--- src/rtl/alu_arbiter.sv ---
// Two-requester front end for a single shared combinational ALU (IDLE -> EXEC -> RESP).
// Define ALU_ARBITER_ROUND_ROBIN_EN for round-robin tie-breaking; default is fixed priority to req0.
module alu_arbiter #(
    parameter int unsigned SIZE = 10
) (
    input  logic            clk,
    input  logic            rst,
    input  logic            req0_valid,
    input  logic            req1_valid,
    output logic            req0_ready,
    output logic            req1_ready,
    input  logic [2:0]      req0_ctl,
    input  logic [2:0]      req1_ctl,
    input  logic [SIZE-1:0] req0_a,
    input  logic [SIZE-1:0] req0_b,
    input  logic [SIZE-1:0] req1_a,
    input  logic [SIZE-1:0] req1_b,
    output logic [2:0]      alu_ctl,
    output logic [SIZE-1:0] alu_in1,
    output logic [SIZE-1:0] alu_in2,
    input  logic [SIZE-1:0] alu_out,
    input  logic            alu_carry,
    input  logic            alu_zero,
    output logic            rsp_valid,
    input  logic            rsp_ready,
    output logic            rsp_id,
    output logic [SIZE-1:0] rsp_data,
    output logic            rsp_carry,
    output logic            rsp_zero
);

    localparam logic [1:0] IDLE = 2'd0;
    localparam logic [1:0] EXEC = 2'd1;
    localparam logic [1:0] RESP = 2'd2;

    logic [1:0]      state_q, state_d;
    logic [2:0]      op_ctl_q;
    logic [SIZE-1:0] op_a_q, op_b_q;
    logic            op_id_q;
    logic            rsp_id_q, rsp_carry_q, rsp_zero_q;
    logic [SIZE-1:0] rsp_data_q;
    logic            gnt0, gnt1, accept, idle_open;

`ifdef ALU_ARBITER_ROUND_ROBIN_EN
    logic last_grant_q;

    // On a tie the requester that was not granted last wins.
    assign gnt0 = req0_valid & (~req1_valid | last_grant_q);
    assign gnt1 = req1_valid & (~req0_valid | ~last_grant_q);

    always_ff @(posedge clk or posedge rst) begin
        if (rst) begin
            last_grant_q <= 1'b1;
        end else if (accept) begin
            last_grant_q <= req1_ready;
        end
    end
`else
    assign gnt0 = req0_valid;
    assign gnt1 = req1_valid & ~req0_valid;
`endif

    // Grants are withheld while reset is held so nothing is accepted before it falls.
    assign idle_open  = (state_q == IDLE) & ~rst;
    assign req0_ready = idle_open & gnt0;
    assign req1_ready = idle_open & gnt1;
    assign accept     = req0_ready | req1_ready;

    always_comb begin
        state_d = state_q;
        case (state_q)
            IDLE:    if (accept) state_d = EXEC;
            EXEC:    state_d = RESP;
            RESP:    if (rsp_ready) state_d = IDLE;
            default: state_d = IDLE;
        endcase
    end

    always_ff @(posedge clk or posedge rst) begin
        if (rst) begin
            state_q <= IDLE;
        end else begin
            state_q <= state_d;
        end
    end

    always_ff @(posedge clk or posedge rst) begin
        if (rst) begin
            op_ctl_q <= 3'b111;
            op_a_q   <= '0;
            op_b_q   <= '0;
            op_id_q  <= 1'b0;
        end else if (accept) begin
            op_ctl_q <= req1_ready ? req1_ctl : req0_ctl;
            op_a_q   <= req1_ready ? req1_a : req0_a;
            op_b_q   <= req1_ready ? req1_b : req0_b;
            op_id_q  <= req1_ready;
        end
    end

    always_ff @(posedge clk or posedge rst) begin
        if (rst) begin
            rsp_id_q    <= 1'b0;
            rsp_data_q  <= '0;
            rsp_carry_q <= 1'b0;
            rsp_zero_q  <= 1'b0;
        end else if (state_q == EXEC) begin
            rsp_id_q    <= op_id_q;
            rsp_data_q  <= alu_out;
            rsp_carry_q <= alu_carry;
            rsp_zero_q  <= alu_zero;
        end
    end

    // The shared ALU sees a neutral "zero" op whenever we are not executing.
    always_comb begin
        alu_ctl = 3'b111;
        alu_in1 = '0;
        alu_in2 = '0;
        if (state_q == EXEC) begin
            alu_ctl = op_ctl_q;
            alu_in1 = op_a_q;
            alu_in2 = op_b_q;
        end
    end

    assign rsp_valid = (state_q == RESP);
    assign rsp_id    = rsp_id_q;
    assign rsp_data  = rsp_data_q;
    assign rsp_carry = rsp_carry_q;
    assign rsp_zero  = rsp_zero_q;

endmodule

--- config.mk ---
export PLATFORM = ihp-sg13g2
export DESIGN_NAME = alu_arbiter
export DESIGN_NICKNAME = d
export VERILOG_FILES = /design/src/rtl/alu_arbiter.sv
export SDC_FILE = /design/constraint.sdc
export NUM_CORES = 1
export LEC_CHECK = 0
export BUFFER_PORTS_ARGS = -buffer_cell sg13g2_buf_2
export CORE_MARGIN = 22
export CORE_UTILIZATION = 44
export DETAILED_ROUTE_END_ITERATION = 8
export HOLD_SLACK_MARGIN = 0.03
export PLACE_DENSITY = 0.87
export SLEW_MARGIN = 20
export SYNTH_ARGS = -nofsm -noshare
export SYNTH_HDL_FRONTEND = slang
export SYNTH_SLANG_ARGS = --single-unit
--- constraint.sdc ---
create_clock -name clk -period 0.9 [get_ports clk]
set_input_delay 0.09 -clock clk [delete_from_list [all_inputs] [get_ports clk]]
set_output_delay 0.09 -clock clk [all_outputs]
set_load 0.1 [all_outputs]
==> out/summary.txt, run 1 <==
==================================================================================
Worst voltage drop across the vdd grid ..............................     9.779 mV
Cell Pwr Density ....................................................  1369 mW/mm²
Half-perimeter wire length after detailed placement .................     8.470 mm
Synthesis-stage register bit count ..................................           39
Worst Setup Path Type ...............................................   reg -> out
Clk pin slew, worst setup/hold paths ................................      0.05 ns
Violated checks ..................................................... setup timing
Top-area cell type share of the netlist area ........................       52.34%
Total cell area at the placement stage .............................. 0.005675 mm²
Average cell area after synthesis ...................................    17.55 µm²
Via count of the first global-routing pass ..........................        2,122
Synth Warn # ........................................................            1
Number of input and output port buffers inserted ....................          101
Total Power .........................................................     8.670 mW
Sum of routed wire length over all layers ...........................     10.93 mm
Pin count of the biggest net entering global routing ................            9
Clock root buffer master ............................................ sg13g2_buf_4
Final Hold Slack ....................................................   0.05966 ns
Unrepaired setup endpoints after global routing .....................         true
Area delta synth->final .............................................       73.46%
Clock latency on the worst-skew pair ................................      0.22 ns
H-tree depth ........................................................            3
TritonCTS clock tree ................................................         done
Final critical delay including setup and external delays ............     1.087 ns
Final core utilization ..............................................       80.29%
Count of maximum capacitance violations .............................            0
Initial core utilization ............................................       46.28%
# Taps ..............................................................            0
Required arrival time at the worst endpoint .........................      0.81 ns
Share of the cycle needed by the critical path after routing ........       120.8%
Routed length per placed instance ...................................     30.62 µm
Vias ................................................................        2,100
Fin Clk Skew ........................................................  0.006710 ns
Final instance count without filler cells ...........................          357
Detail Route Antenna Nets ...........................................            0
Most common library cell in the layout ignoring fill and taps ....... sg13g2_buf_2
Placed Instances ....................................................          328
Horizontal die dimension ............................................     135.1 µm
Vert. Die Dim .......................................................     135.1 µm
Post-layout nets ....................................................          415
Post-synth design cell area ......................................... 0.003651 mm²
Max-slew violation count ............................................            0
Logic depth of the worst register-to-register path ..................            6
Worst Hold Path Cells ...............................................            2
Count of final hold-check violations ................................            0
Proportion of synthesized chip area in sequential cells .............       52.34%
Antenna violations before repair ....................................            0
DRC violations left .................................................            0
Pins over their fanout limit ........................................            0
Number of iterations in the first detailed-routing pass .............            4
Slew at the pin closest to its max-slew limit .......................    0.2464 ns
Most frequent cells in the layout ................................... sg13g2_buf_2, sg13g2_dfrbpq_1, sg13g2_buf_16, sg13g2_nand3_1, sg13g2_buf_1
Slew Limit Headroom .................................................       90.17%
Number of placed I/O pins ...........................................          102
Total CTS buffers ...................................................            9
Worst slack, placed .................................................  -0.06401 ns
Max Fclk ............................................................    919.8 MHz
Result of the run ................................................... finished with violations
Fin worst setup slack ...............................................   -0.1871 ns
Main area contributors after synthesis .............................. sg13g2_dfrbpq_1, sg13g2_nand3_1, sg13g2_mux2_1, sg13g2_nand2_1, sg13g2_and2_1
Initial drt markers .................................................          136
Global-route wire length before repair ..............................     15.58 mm
Setup-violating endpoint count in the final report ..................           49
Count of cell types in the netlist ..................................           23
Share of final-layout standard cells stronger than drive strength 1 .       48.18%
Number of antenna repair diodes .....................................            0
Startpoint Class ....................................................    flip-flop
Lkg Pwr .............................................................     185.5 nW
Hold/Removal Path Class .............................................    in -> reg
Core outline area ................................................... 0.007887 mm²
Cell type contributing the most total cell area after synthesis ..... sg13g2_dfrbpq_1
Buffers from clock root to sink, at most ............................            2
Number of placement rows ............................................           23
Total routing usage reported by global routing ......................       8.040%
Average via count per standard cell .................................        5.882
Overflow after GRT ..................................................            0
Kind of capture point of the worst setup path .......................   output pin
Largest fanout on the critical path .................................            8
Die area ............................................................  0.01825 mm²
Sinks on Clock Net ..................................................           39
Post-Syn Nets .......................................................          271
Synthesized instance count ..........................................          208
Final setup TNS .....................................................    -6.977 ns
Final RePlAce weighted congestion ...................................       0.5328
Crit path arrival time ..............................................      1.00 ns
Area of all placed cells without fillers ............................ 0.006332 mm²
==================================================================================
[worst paths after layout]
path                            start  slack, ns          end
min in group asynchronous         rst       0.15  op_ctl_q[2]
hold / removal             alu_out[4]       0.06  rsp_data[4]
setup reg to reg           state_q[0]      -0.18    op_b_q[0]
max in group asynchronous         rst       0.43    op_b_q[3]
hold reg to reg             op_a_q[4]       0.30    op_a_q[4]
setup / recovery           state_q[0]      -0.19   alu_in1[1]
[repair_timing]
| item | 4_1_cts | 5_1_grt |
|---|---|---|
| endpoints found under the setup margin | 45 | 58 |
| setup buffers | 8 | 6 |
| hold buffers | 0 | 0 |
| pin swaps | 11 | 4 |
| gates resized for setup | 25 | 21 |
[state kept, by name, summed over array words and instances (netlist names)]
| name | flops |
|---|---|
| op_id_q | 1 |
| op_a_q | 10 |
| rsp_zero | 1 |
| rsp_id | 1 |
| rsp_data | 10 |
| op_ctl_q | 3 |
| rsp_carry | 1 |
| op_b_q | 10 |
| state_q | 2 |
[critical path, cell delays in order (launching register included)]
cell and delay [ns]:
sg13g2_dfrbpq_2 0.20, sg13g2_nor2b_2 0.15, sg13g2_buf_8 0.12, sg13g2_buf_16 0.07, sg13g2_and2_2 0.12, sg13g2_buf_16 0.10
[where the power goes]
| part | internal, mW | switching [mW] |
|---|---|---|
| clock | 0.445 | 0.413 |
| combinational | 1.71 | 2.40 |
| sequential | 3.38 | 0.324 |
[kinds of logic (layout without fill, tap and decap cells)]
logic type | after synthesis | after routing | synth area share, %
DFF | 39 | 39 | 52.34
buffers and inverters | 24 | 173 | 8.152
and+or+nand+nor | 103 | 103 | 25.30
muxes | 13 | 13 | 6.462
AOI/OAI and AO/OA | 29 | 29 | 7.745
[Yosys cell counts]
| cell | number |
|---|---|
| sg13g2_nor2b_2 | 1 |
| sg13g2_nor2b_1 | 2 |
| sg13g2_and4_1 | 1 |
| sg13g2_and2_1 | 22 |
| sg13g2_a22oi_1 | 9 |
| sg13g2_nand4_1 | 13 |
| sg13g2_buf_4 | 6 |
| sg13g2_nand2_1 | 29 |
| sg13g2_or3_1 | 1 |
| sg13g2_dfrbpq_1 | 39 |
| sg13g2_a21oi_1 | 1 |
| sg13g2_mux2_1 | 13 |
| sg13g2_a21o_1 | 1 |
| sg13g2_inv_1 | 6 |
| sg13g2_nor2_1 | 2 |
| sg13g2_o21ai_1 | 18 |
| sg13g2_buf_1 | 2 |
| sg13g2_nor2_2 | 1 |
| sg13g2_nor3_2 | 1 |
| sg13g2_buf_2 | 5 |
| sg13g2_nand2b_1 | 2 |
| sg13g2_buf_8 | 5 |
| sg13g2_nand3_1 | 28 |
[final cells by class]
class / count / area, µm²
clock inverter: 1 / 5.443
sequential: 39 / 1914
timing repair buffer: 151 / 2702
inverter: 6 / 34.47
clock buffer: 15 / 174.2
fill: 284 / 1555
multi-input combinational: 145 / 1502
[per-layer routing]
layer	part of all wire, %	wire (µm)	up-vias	track usage, %
Metal1	-	-	1049	-
Metal2	60	6562	982	23.23
Metal3	36	3952	69	10.45
Metal4	3.8	417	0	0.1839
Metal5	0	0	-	0
(Power assumes the default switching activity.)
==> run 2, diff against run 1 <==
- RECOVER_POWER: default -> 50
==> run 2 against run 1 <==
Effect of this change: the flow still finishes with violations (setup timing); cell area about the same; clock skew about the same; via count increased by 0.14%; maximum frequency about the same; largest power group unchanged; highest routed layer unchanged.
==> out/summary.txt, run 2 (synthesis results as in run 1) <==
========================================================================================
Pin count of the biggest net entering global routing ......................            9   unchanged
Vias ......................................................................        2,103   +0.14%
Violated checks ........................................................... setup timing
Routed length per placed instance .........................................     30.66 µm   +0.13%
Initial core utilization ..................................................       46.28%   unchanged
Share of final-layout standard cells stronger than drive strength 1 .......       47.62%   -0.56 points
Worst slack, placed .......................................................  -0.06401 ns   unchanged
Post-layout nets ..........................................................          415   unchanged
Vert. Die Dim .............................................................     135.1 µm   unchanged
Cell Pwr Density ..........................................................  1370 mW/mm²   about the same
Clk pin slew, worst setup/hold paths ......................................      0.04 ns   about the same
Worst Setup Path Type .....................................................   reg -> reg
Sinks on Clock Net ........................................................           39   unchanged
Detailed-routed wire length on Metal4 .....................................       378 µm   -9.4%
Category of cells accounting for the largest share of critical-path delay . simple AND/OR/NAND/NOR gates
Unrepaired setup endpoints after global routing ...........................         true
Total CTS buffers .........................................................            9   unchanged
Die area ..................................................................  0.01825 mm²   unchanged
Via count of the first global-routing pass ................................        2,122   unchanged
Final core utilization ....................................................       80.24%   about the same
Crit path arrival time ....................................................      1.18 ns   +0.18 ns
Count of final hold-check violations ......................................            0   unchanged
DRC violations left .......................................................            0   unchanged
Count of maximum capacitance violations ...................................            0   unchanged
Average via count per standard cell .......................................        5.891   +0.14%
Share of the cycle needed by the critical path after routing ..............       120.8%   about the same
Detail Route Antenna Nets .................................................            0   unchanged
Logic depth of the worst register-to-register path ........................            6   unchanged
Slowest stage delay, CP ...................................................      0.30 ns   +0.10 ns
WP buf/inv ................................................................            3   unchanged
TritonCTS clock tree ......................................................         done
Horizontal die dimension ..................................................     135.1 µm   unchanged
Clock root buffer master .................................................. sg13g2_buf_4
Final RePlAce weighted congestion .........................................       0.5328   unchanged
Final critical delay including setup and external delays ..................     1.087 ns   +0.0001430 ns
Number of antenna repair diodes ...........................................            0   unchanged
Lkg Pwr ...................................................................     185.7 nW   +0.14%
Most frequent cells in the layout ......................................... sg13g2_buf_2, sg13g2_dfrbpq_1, sg13g2_buf_16, sg13g2_nand3_1, sg13g2_buf_1
Number of iterations in the first detailed-routing pass ...................            4   unchanged
Area of all placed cells without fillers .................................. 0.006329 mm²   about the same
Result of the run ......................................................... finished with violations
Antenna violations before repair ..........................................            0   unchanged
Slew at the pin closest to its max-slew limit .............................    0.2466 ns   +0.0002062 ns
Overflow after GRT ........................................................            0   unchanged
Startpoint Class ..........................................................    flip-flop
Master of the slowest instance on the critical path ....................... sg13g2_or3_2
Max Fclk ..................................................................    919.7 MHz   about the same
Critical path, cell by cell ............................................... buf_1, buf_8, or3_2, buf_8, o21ai_1, o21ai_1
Total routing usage reported by global routing ............................       8.040%   unchanged
Most common library cell in the layout ignoring fill and taps ............. sg13g2_buf_2
Half-perimeter wire length after detailed placement .......................     8.470 mm   unchanged
Number of placement rows ..................................................           23   unchanged
Sum of routed wire length over all layers .................................     10.95 mm   +0.13%
Crit path depth ...........................................................            6   +1
Kind of capture point of the worst setup path .............................    flip-flop
Total cell area at the placement stage .................................... 0.005675 mm²   unchanged
Clock latency on the worst-skew pair ......................................      0.22 ns   about the same
Number of placed I/O pins .................................................          102   unchanged
Detailed-routing wirelength on Metal2 .....................................     6.603 mm   +0.62%
Area delta synth->final ...................................................       73.36%   about the same
Worst voltage drop across the vdd grid ....................................     9.779 mV   unchanged
Global-route wire length before repair ....................................     15.58 mm   unchanged
Slew Limit Headroom .......................................................       90.16%   about the same
Fin worst setup slack .....................................................   -0.1873 ns   -0.0001430 ns
# Taps ....................................................................            0   unchanged
Pins over their fanout limit ..............................................            0   unchanged
Fin Clk Skew ..............................................................  0.006337 ns   -0.0003739 ns
Buffers from clock root to sink, at most ..................................            2   unchanged
Initial drt markers .......................................................          137   +0.74%
Hold/Removal Path Class ...................................................    in -> reg
Largest fanout on the critical path .......................................            7   -1
Required arrival time at the worst endpoint ...............................      1.00 ns   +0.19 ns
Number of input and output port buffers inserted ..........................          101   unchanged
Worst Hold Path Cells .....................................................            2   unchanged
Total Power ...............................................................     8.671 mW   about the same
Core outline area ......................................................... 0.007887 mm²   unchanged
H-tree depth ..............................................................            3   unchanged
Setup-violating endpoint count in the final report ........................           49   unchanged
Max-slew violation count ..................................................            0   unchanged
Wire length on Metal3 .....................................................     3.964 mm   +0.30%
Final setup TNS ...........................................................    -7.107 ns   -0.1308 ns
========================================================================================
==> run 2: changes by cell type in the layout (fill, tap and decap cells not counted) <==
cell          before  now
sg13g2_buf_1      27   28
sg13g2_buf_2      80   79
sg13g2_inv_1       6    7
sg13g2_inv_2       1    0
==> run 2: cell type report <==
type                       count  area (µm²)
clock buffer                  15       174.2
clock inverter                 1       5.443
fill                         284        1559
inverter                       6       32.66
multi-input combinational    145        1502
sequential                    39        1914
timing repair buffer         151        2700
==> run 2: power by group <==
part	total, mW	switching, mW	internal (mW)
registers	3.70	0.325	3.38
clock network	0.857	0.412	0.445
logic	4.11	2.40	1.71
==> run 2: path summary, 6_finish.rpt <==
| kind | startpoint | end | slack [ns] |
|---|---|---|---|
| hold reg to reg | op_a_q[4] | op_a_q[4] | 0.30 |
| min in group asynchronous | rst | op_ctl_q[2] | 0.25 |
| setup reg to reg | state_q[0] | op_b_q[0] | -0.19 |
| hold / removal | alu_out[4] | rsp_data[4] | 0.06 |
| max in group asynchronous | rst | op_b_q[3] | 0.33 |
| setup / recovery | state_q[0] | op_b_q[0] | -0.19 |
==> run 2: what timing repair did <==
item | CTS | global route
gates cloned | 0 | 0
gates resized for setup | 25 | 21
pin swaps | 11 | 4
hold buffers | 0 | 0
endpoints found under the setup margin | 45 | 58
setup buffers | 8 | 6
==> run 2: stage by stage <==
step                hold slack, ns  std cells
floorplan                   0.2124        208
global placement            0.2785        328
detailed placement          0.2830        328
CTS                        0.04982        352
global route               0.03687        357
finish                     0.05963        357
==> run 2: per-layer routing <==
metal	share of wire (%)	global-route usage, %
Metal5	0	0
Metal4	3.5	0.1839
Metal3	36	10.45
Metal2	60	23.23
==> run 2: worst reg2reg max path: cells and delay by family, from the launching register on <==
family	cells	stage delay, ns
AOI/OAI and AO/OA	2	0.18
and+or+nand+nor	1	0.30
buffers and inverters	3	0.29
DFF	1	0.20
==> run 3, diff against run 2 <==
- PLACE_DENSITY: 0.87 -> default
- PLACE_DENSITY_LB_ADDON: default -> 0.3
- SETUP_SLACK_MARGIN: default -> 0.3
==> run 3 against run 2 <==
Effect of this change: combinational power rose by 27%; largest cell class unchanged; wire length increased by 10%; via count grew 3.2%; critical path type is now reg -> out; largest power group unchanged; the flow still finishes with violations (setup timing); critical path depth down 1; non-clock buffer count rose by 14; count of clock-buffer cells in the layout is the same; highest routed layer is now Metal5; maximum frequency down 1.4%.
==> out/summary.txt, run 3 (synthesis results as in run 1) <==
==================================================================================
Cell Pwr Density ....................................................  1439 mW/mm²   +5.0%
Clock latency on the worst-skew pair ................................      0.22 ns   about the same
Die area ............................................................  0.01825 mm²   unchanged
Slew Limit Headroom .................................................       91.87%   +1.7 points
Count of maximum capacitance violations .............................            0   unchanged
Share of final-layout standard cells stronger than drive strength 1 .       53.37%   +5.8 points
Final setup TNS .....................................................    -7.497 ns   -0.3893 ns
Result of the run ................................................... finished with violations
Detail Route Antenna Nets ...........................................            0   unchanged
Final critical delay including setup and external delays ............     1.103 ns   +0.01549 ns
Detailed-routing wirelength on Metal2 ...............................     7.043 mm   +6.7%
Worst slack, placed .................................................  0.002347 ns   +0.06635 ns
Initial core utilization ............................................       46.28%   unchanged
Lkg Pwr .............................................................     168.8 nW   -9.1%
Total routing usage reported by global routing ......................       8.317%   +0.28 points
Post-layout nets ....................................................          429   +3.4%
Worst Setup Path Type ...............................................   reg -> out
# Taps ..............................................................            0   unchanged
Slew at the pin closest to its max-slew limit .......................    0.2039 ns   -0.04275 ns
Number of placed I/O pins ...........................................          102   unchanged
TritonCTS clock tree ................................................         done
DRC violations left .................................................            0   unchanged
Top cell by count, worst path ....................................... sg13g2_buf_16
Total Power .........................................................     10.05 mW   +16%
Placed Instances ....................................................          329   +0.30%
Routed length per placed instance ...................................     32.57 µm   +6.2%
Half-perimeter wire length after detailed placement .................     7.848 mm   -7.3%
Master of the slowest instance on the critical path ................. sg13g2_dfrbpq_2
Clk pin slew, worst setup/hold paths ................................      0.05 ns   about the same
Slowest stage delay, CP .............................................      0.21 ns   -0.09 ns
Clock root buffer master ............................................ sg13g2_buf_4
Fillcell total ......................................................          205   -28%
Hold/Removal Path Class .............................................    in -> reg
Hold-fix buffers, CTS ...............................................            0   unchanged
Number of antenna repair diodes .....................................            0   unchanged
Number of placement rows ............................................           23   unchanged
Unrepaired setup endpoints after global routing .....................         true
Max-slew violation count ............................................            0   unchanged
Buffers from clock root to sink, at most ............................            2   unchanged
Number of iterations in the first detailed-routing pass .............            4   unchanged
Most common library cell in the layout ignoring fill and taps ....... sg13g2_buf_2
Violated checks ..................................................... setup timing
Global-route wire length before repair ..............................     15.96 mm   +2.4%
Average via count per standard cell .................................        5.849   -0.71%
Total CTS buffers ...................................................            9   unchanged
Vias ................................................................        2,170   +3.2%
Total cell area at the placement stage .............................. 0.005677 mm²   about the same
Fin Clk Skew ........................................................  0.004351 ns   -0.001986 ns
Most frequent cells in the layout ................................... sg13g2_buf_2, sg13g2_buf_16, sg13g2_buf_1, sg13g2_nand3_1, sg13g2_dfrbpq_1
Wire length on Metal3 ...............................................     4.492 mm   +13%
Detailed-routed wire length on Metal4 ...............................       534 µm   +41%
Initial drt markers .................................................          175   +28%
Core outline area ................................................... 0.007887 mm²   unchanged
Sequential cell area ................................................ 0.001938 mm²   +1.2%
Final RePlAce weighted congestion ...................................       0.5205   -2.3%
Overflow after GRT ..................................................            0   unchanged
Count of final hold-check violations ................................            0   unchanged
Share of the cycle needed by the critical path after routing ........       122.5%   +1.7 points
Largest fanout on the critical path .................................            6   -1
Worst voltage drop across the vdd grid ..............................     15.58 mV   +59%
Critical path, cell by cell ......................................... nor2b_2, buf_8, buf_16, and2_2, buf_16
Setup-violating endpoint count in the final report ..................           61   +24%
Number of input and output port buffers inserted ....................          101   unchanged
Launch point of the worst reg-to-reg path ...........................   state_q[0]
Sinks on Clock Net ..................................................           39   unchanged
Max Fclk ............................................................    906.8 MHz   -1.4%
Pins over their fanout limit ........................................            0   unchanged
Hold path startpoint ................................................   alu_out[5]
Kind of capture point of the worst setup path .......................   output pin
Fin worst setup slack ...............................................   -0.2028 ns   -0.01549 ns
Area delta synth->final .............................................       91.30%
Area of all placed cells without fillers ............................ 0.006984 mm²   +10%
Crit path arrival time ..............................................      1.01 ns   -0.17 ns
Pin count of the biggest net entering global routing ................            9   unchanged
Critical Path Start .................................................   state_q[0]
Sum of routed wire length over all layers ...........................     12.08 mm   +10%
H-tree depth ........................................................            3   unchanged
Final instance count without filler cells ...........................          371   +3.9%
Startpoint Class ....................................................    flip-flop
Total area of multi-input combinational cells ....................... 0.001551 mm²   +3.3%
Vert. Die Dim .......................................................     135.1 µm   unchanged
Horizontal die dimension ............................................     135.1 µm   unchanged
Antenna violations before repair ....................................            0   unchanged
Via count of the first global-routing pass ..........................        2,132   +0.47%
Required arrival time at the worst endpoint .........................      0.81 ns   -0.19 ns
==================================================================================
-- run 3: cell count changes in the layout (fill, tap and decap cells not counted), moves of 3 or more --
cell	delta
sg13g2_buf_2	-14
sg13g2_nand2_1	-10
sg13g2_dfrbpq_1	-13
sg13g2_dfrbpq_2	+13
sg13g2_buf_1	+13
sg13g2_buf_8	+3
sg13g2_nand2_2	+10
sg13g2_buf_16	+12
-- run 3: timing repair --
item | 4_1_cts | 5_1_grt
pin swaps | 15 | 6
gates resized for setup | 92 | 11
endpoints found under the setup margin | 78 | 78
setup buffers | 14 | 12
-- run 3: stage by stage --
step,util (%),hold WS (ns)
6_report,88.54,0.06421
5_1_grt,88.54,0.03591
4_1_cts,86.06,0.03794
3_5_place_dp,71.98,0.2793
3_3_place_gp,71.98,0.2796
2_1_floorplan,-,0.2124
-- run 3: power breakdown --
| part | total (mW) | switching, mW | internal, mW |
|---|---|---|---|
| logic | 5.22 | 2.54 | 2.68 |
| registers | 3.96 | 0.519 | 3.44 |
| clock network | 0.875 | 0.430 | 0.445 |
| total | 10.0 | 3.48 | 6.56 |
-- run 3: path summary, 6_finish.rpt --
kind | slack [ns] | depth (start not counted) | to
max | -0.20 | 5 | alu_in1[9]
max in group asynchronous | 0.25 | 4 | op_ctl_q[0]
min reg2reg | 0.30 | 2 | op_a_q[6]
min in group asynchronous | 0.26 | 2 | state_q[0]
max reg2reg | -0.17 | 7 | op_b_q[0]
min | 0.06 | 2 | rsp_data[5]
-- run 3: layout make-up --
| cell class | instances | area share (%) |
|---|---|---|
| Sequential cell | 39 | 27.75 |
| Multi-Input combinational cell | 145 | 22.21 |
| Clock inverter | 1 | 0.07794 |
| Clock buffer | 15 | 2.494 |
| Timing Repair Buffer | 165 | 47.00 |
| Inverter | 6 | 0.4677 |
-- run 3: critical path, delay by kind of cell (launching register included) --
| kind | cells | cell delay [ns] |
|---|---|---|
| flops | 1 | 0.21 |
| simple gates | 2 | 0.30 |
| buf+inv | 3 | 0.29 |
-- run 3: metal layers --
metal	GRT usage, %	share of wire [%]	vias to the layer above
Metal4	0	4.4	4
Metal1	-	-	1076
Metal3	11.32	37	94
Metal5	0	0.099	-
Metal2	23.54	58	996
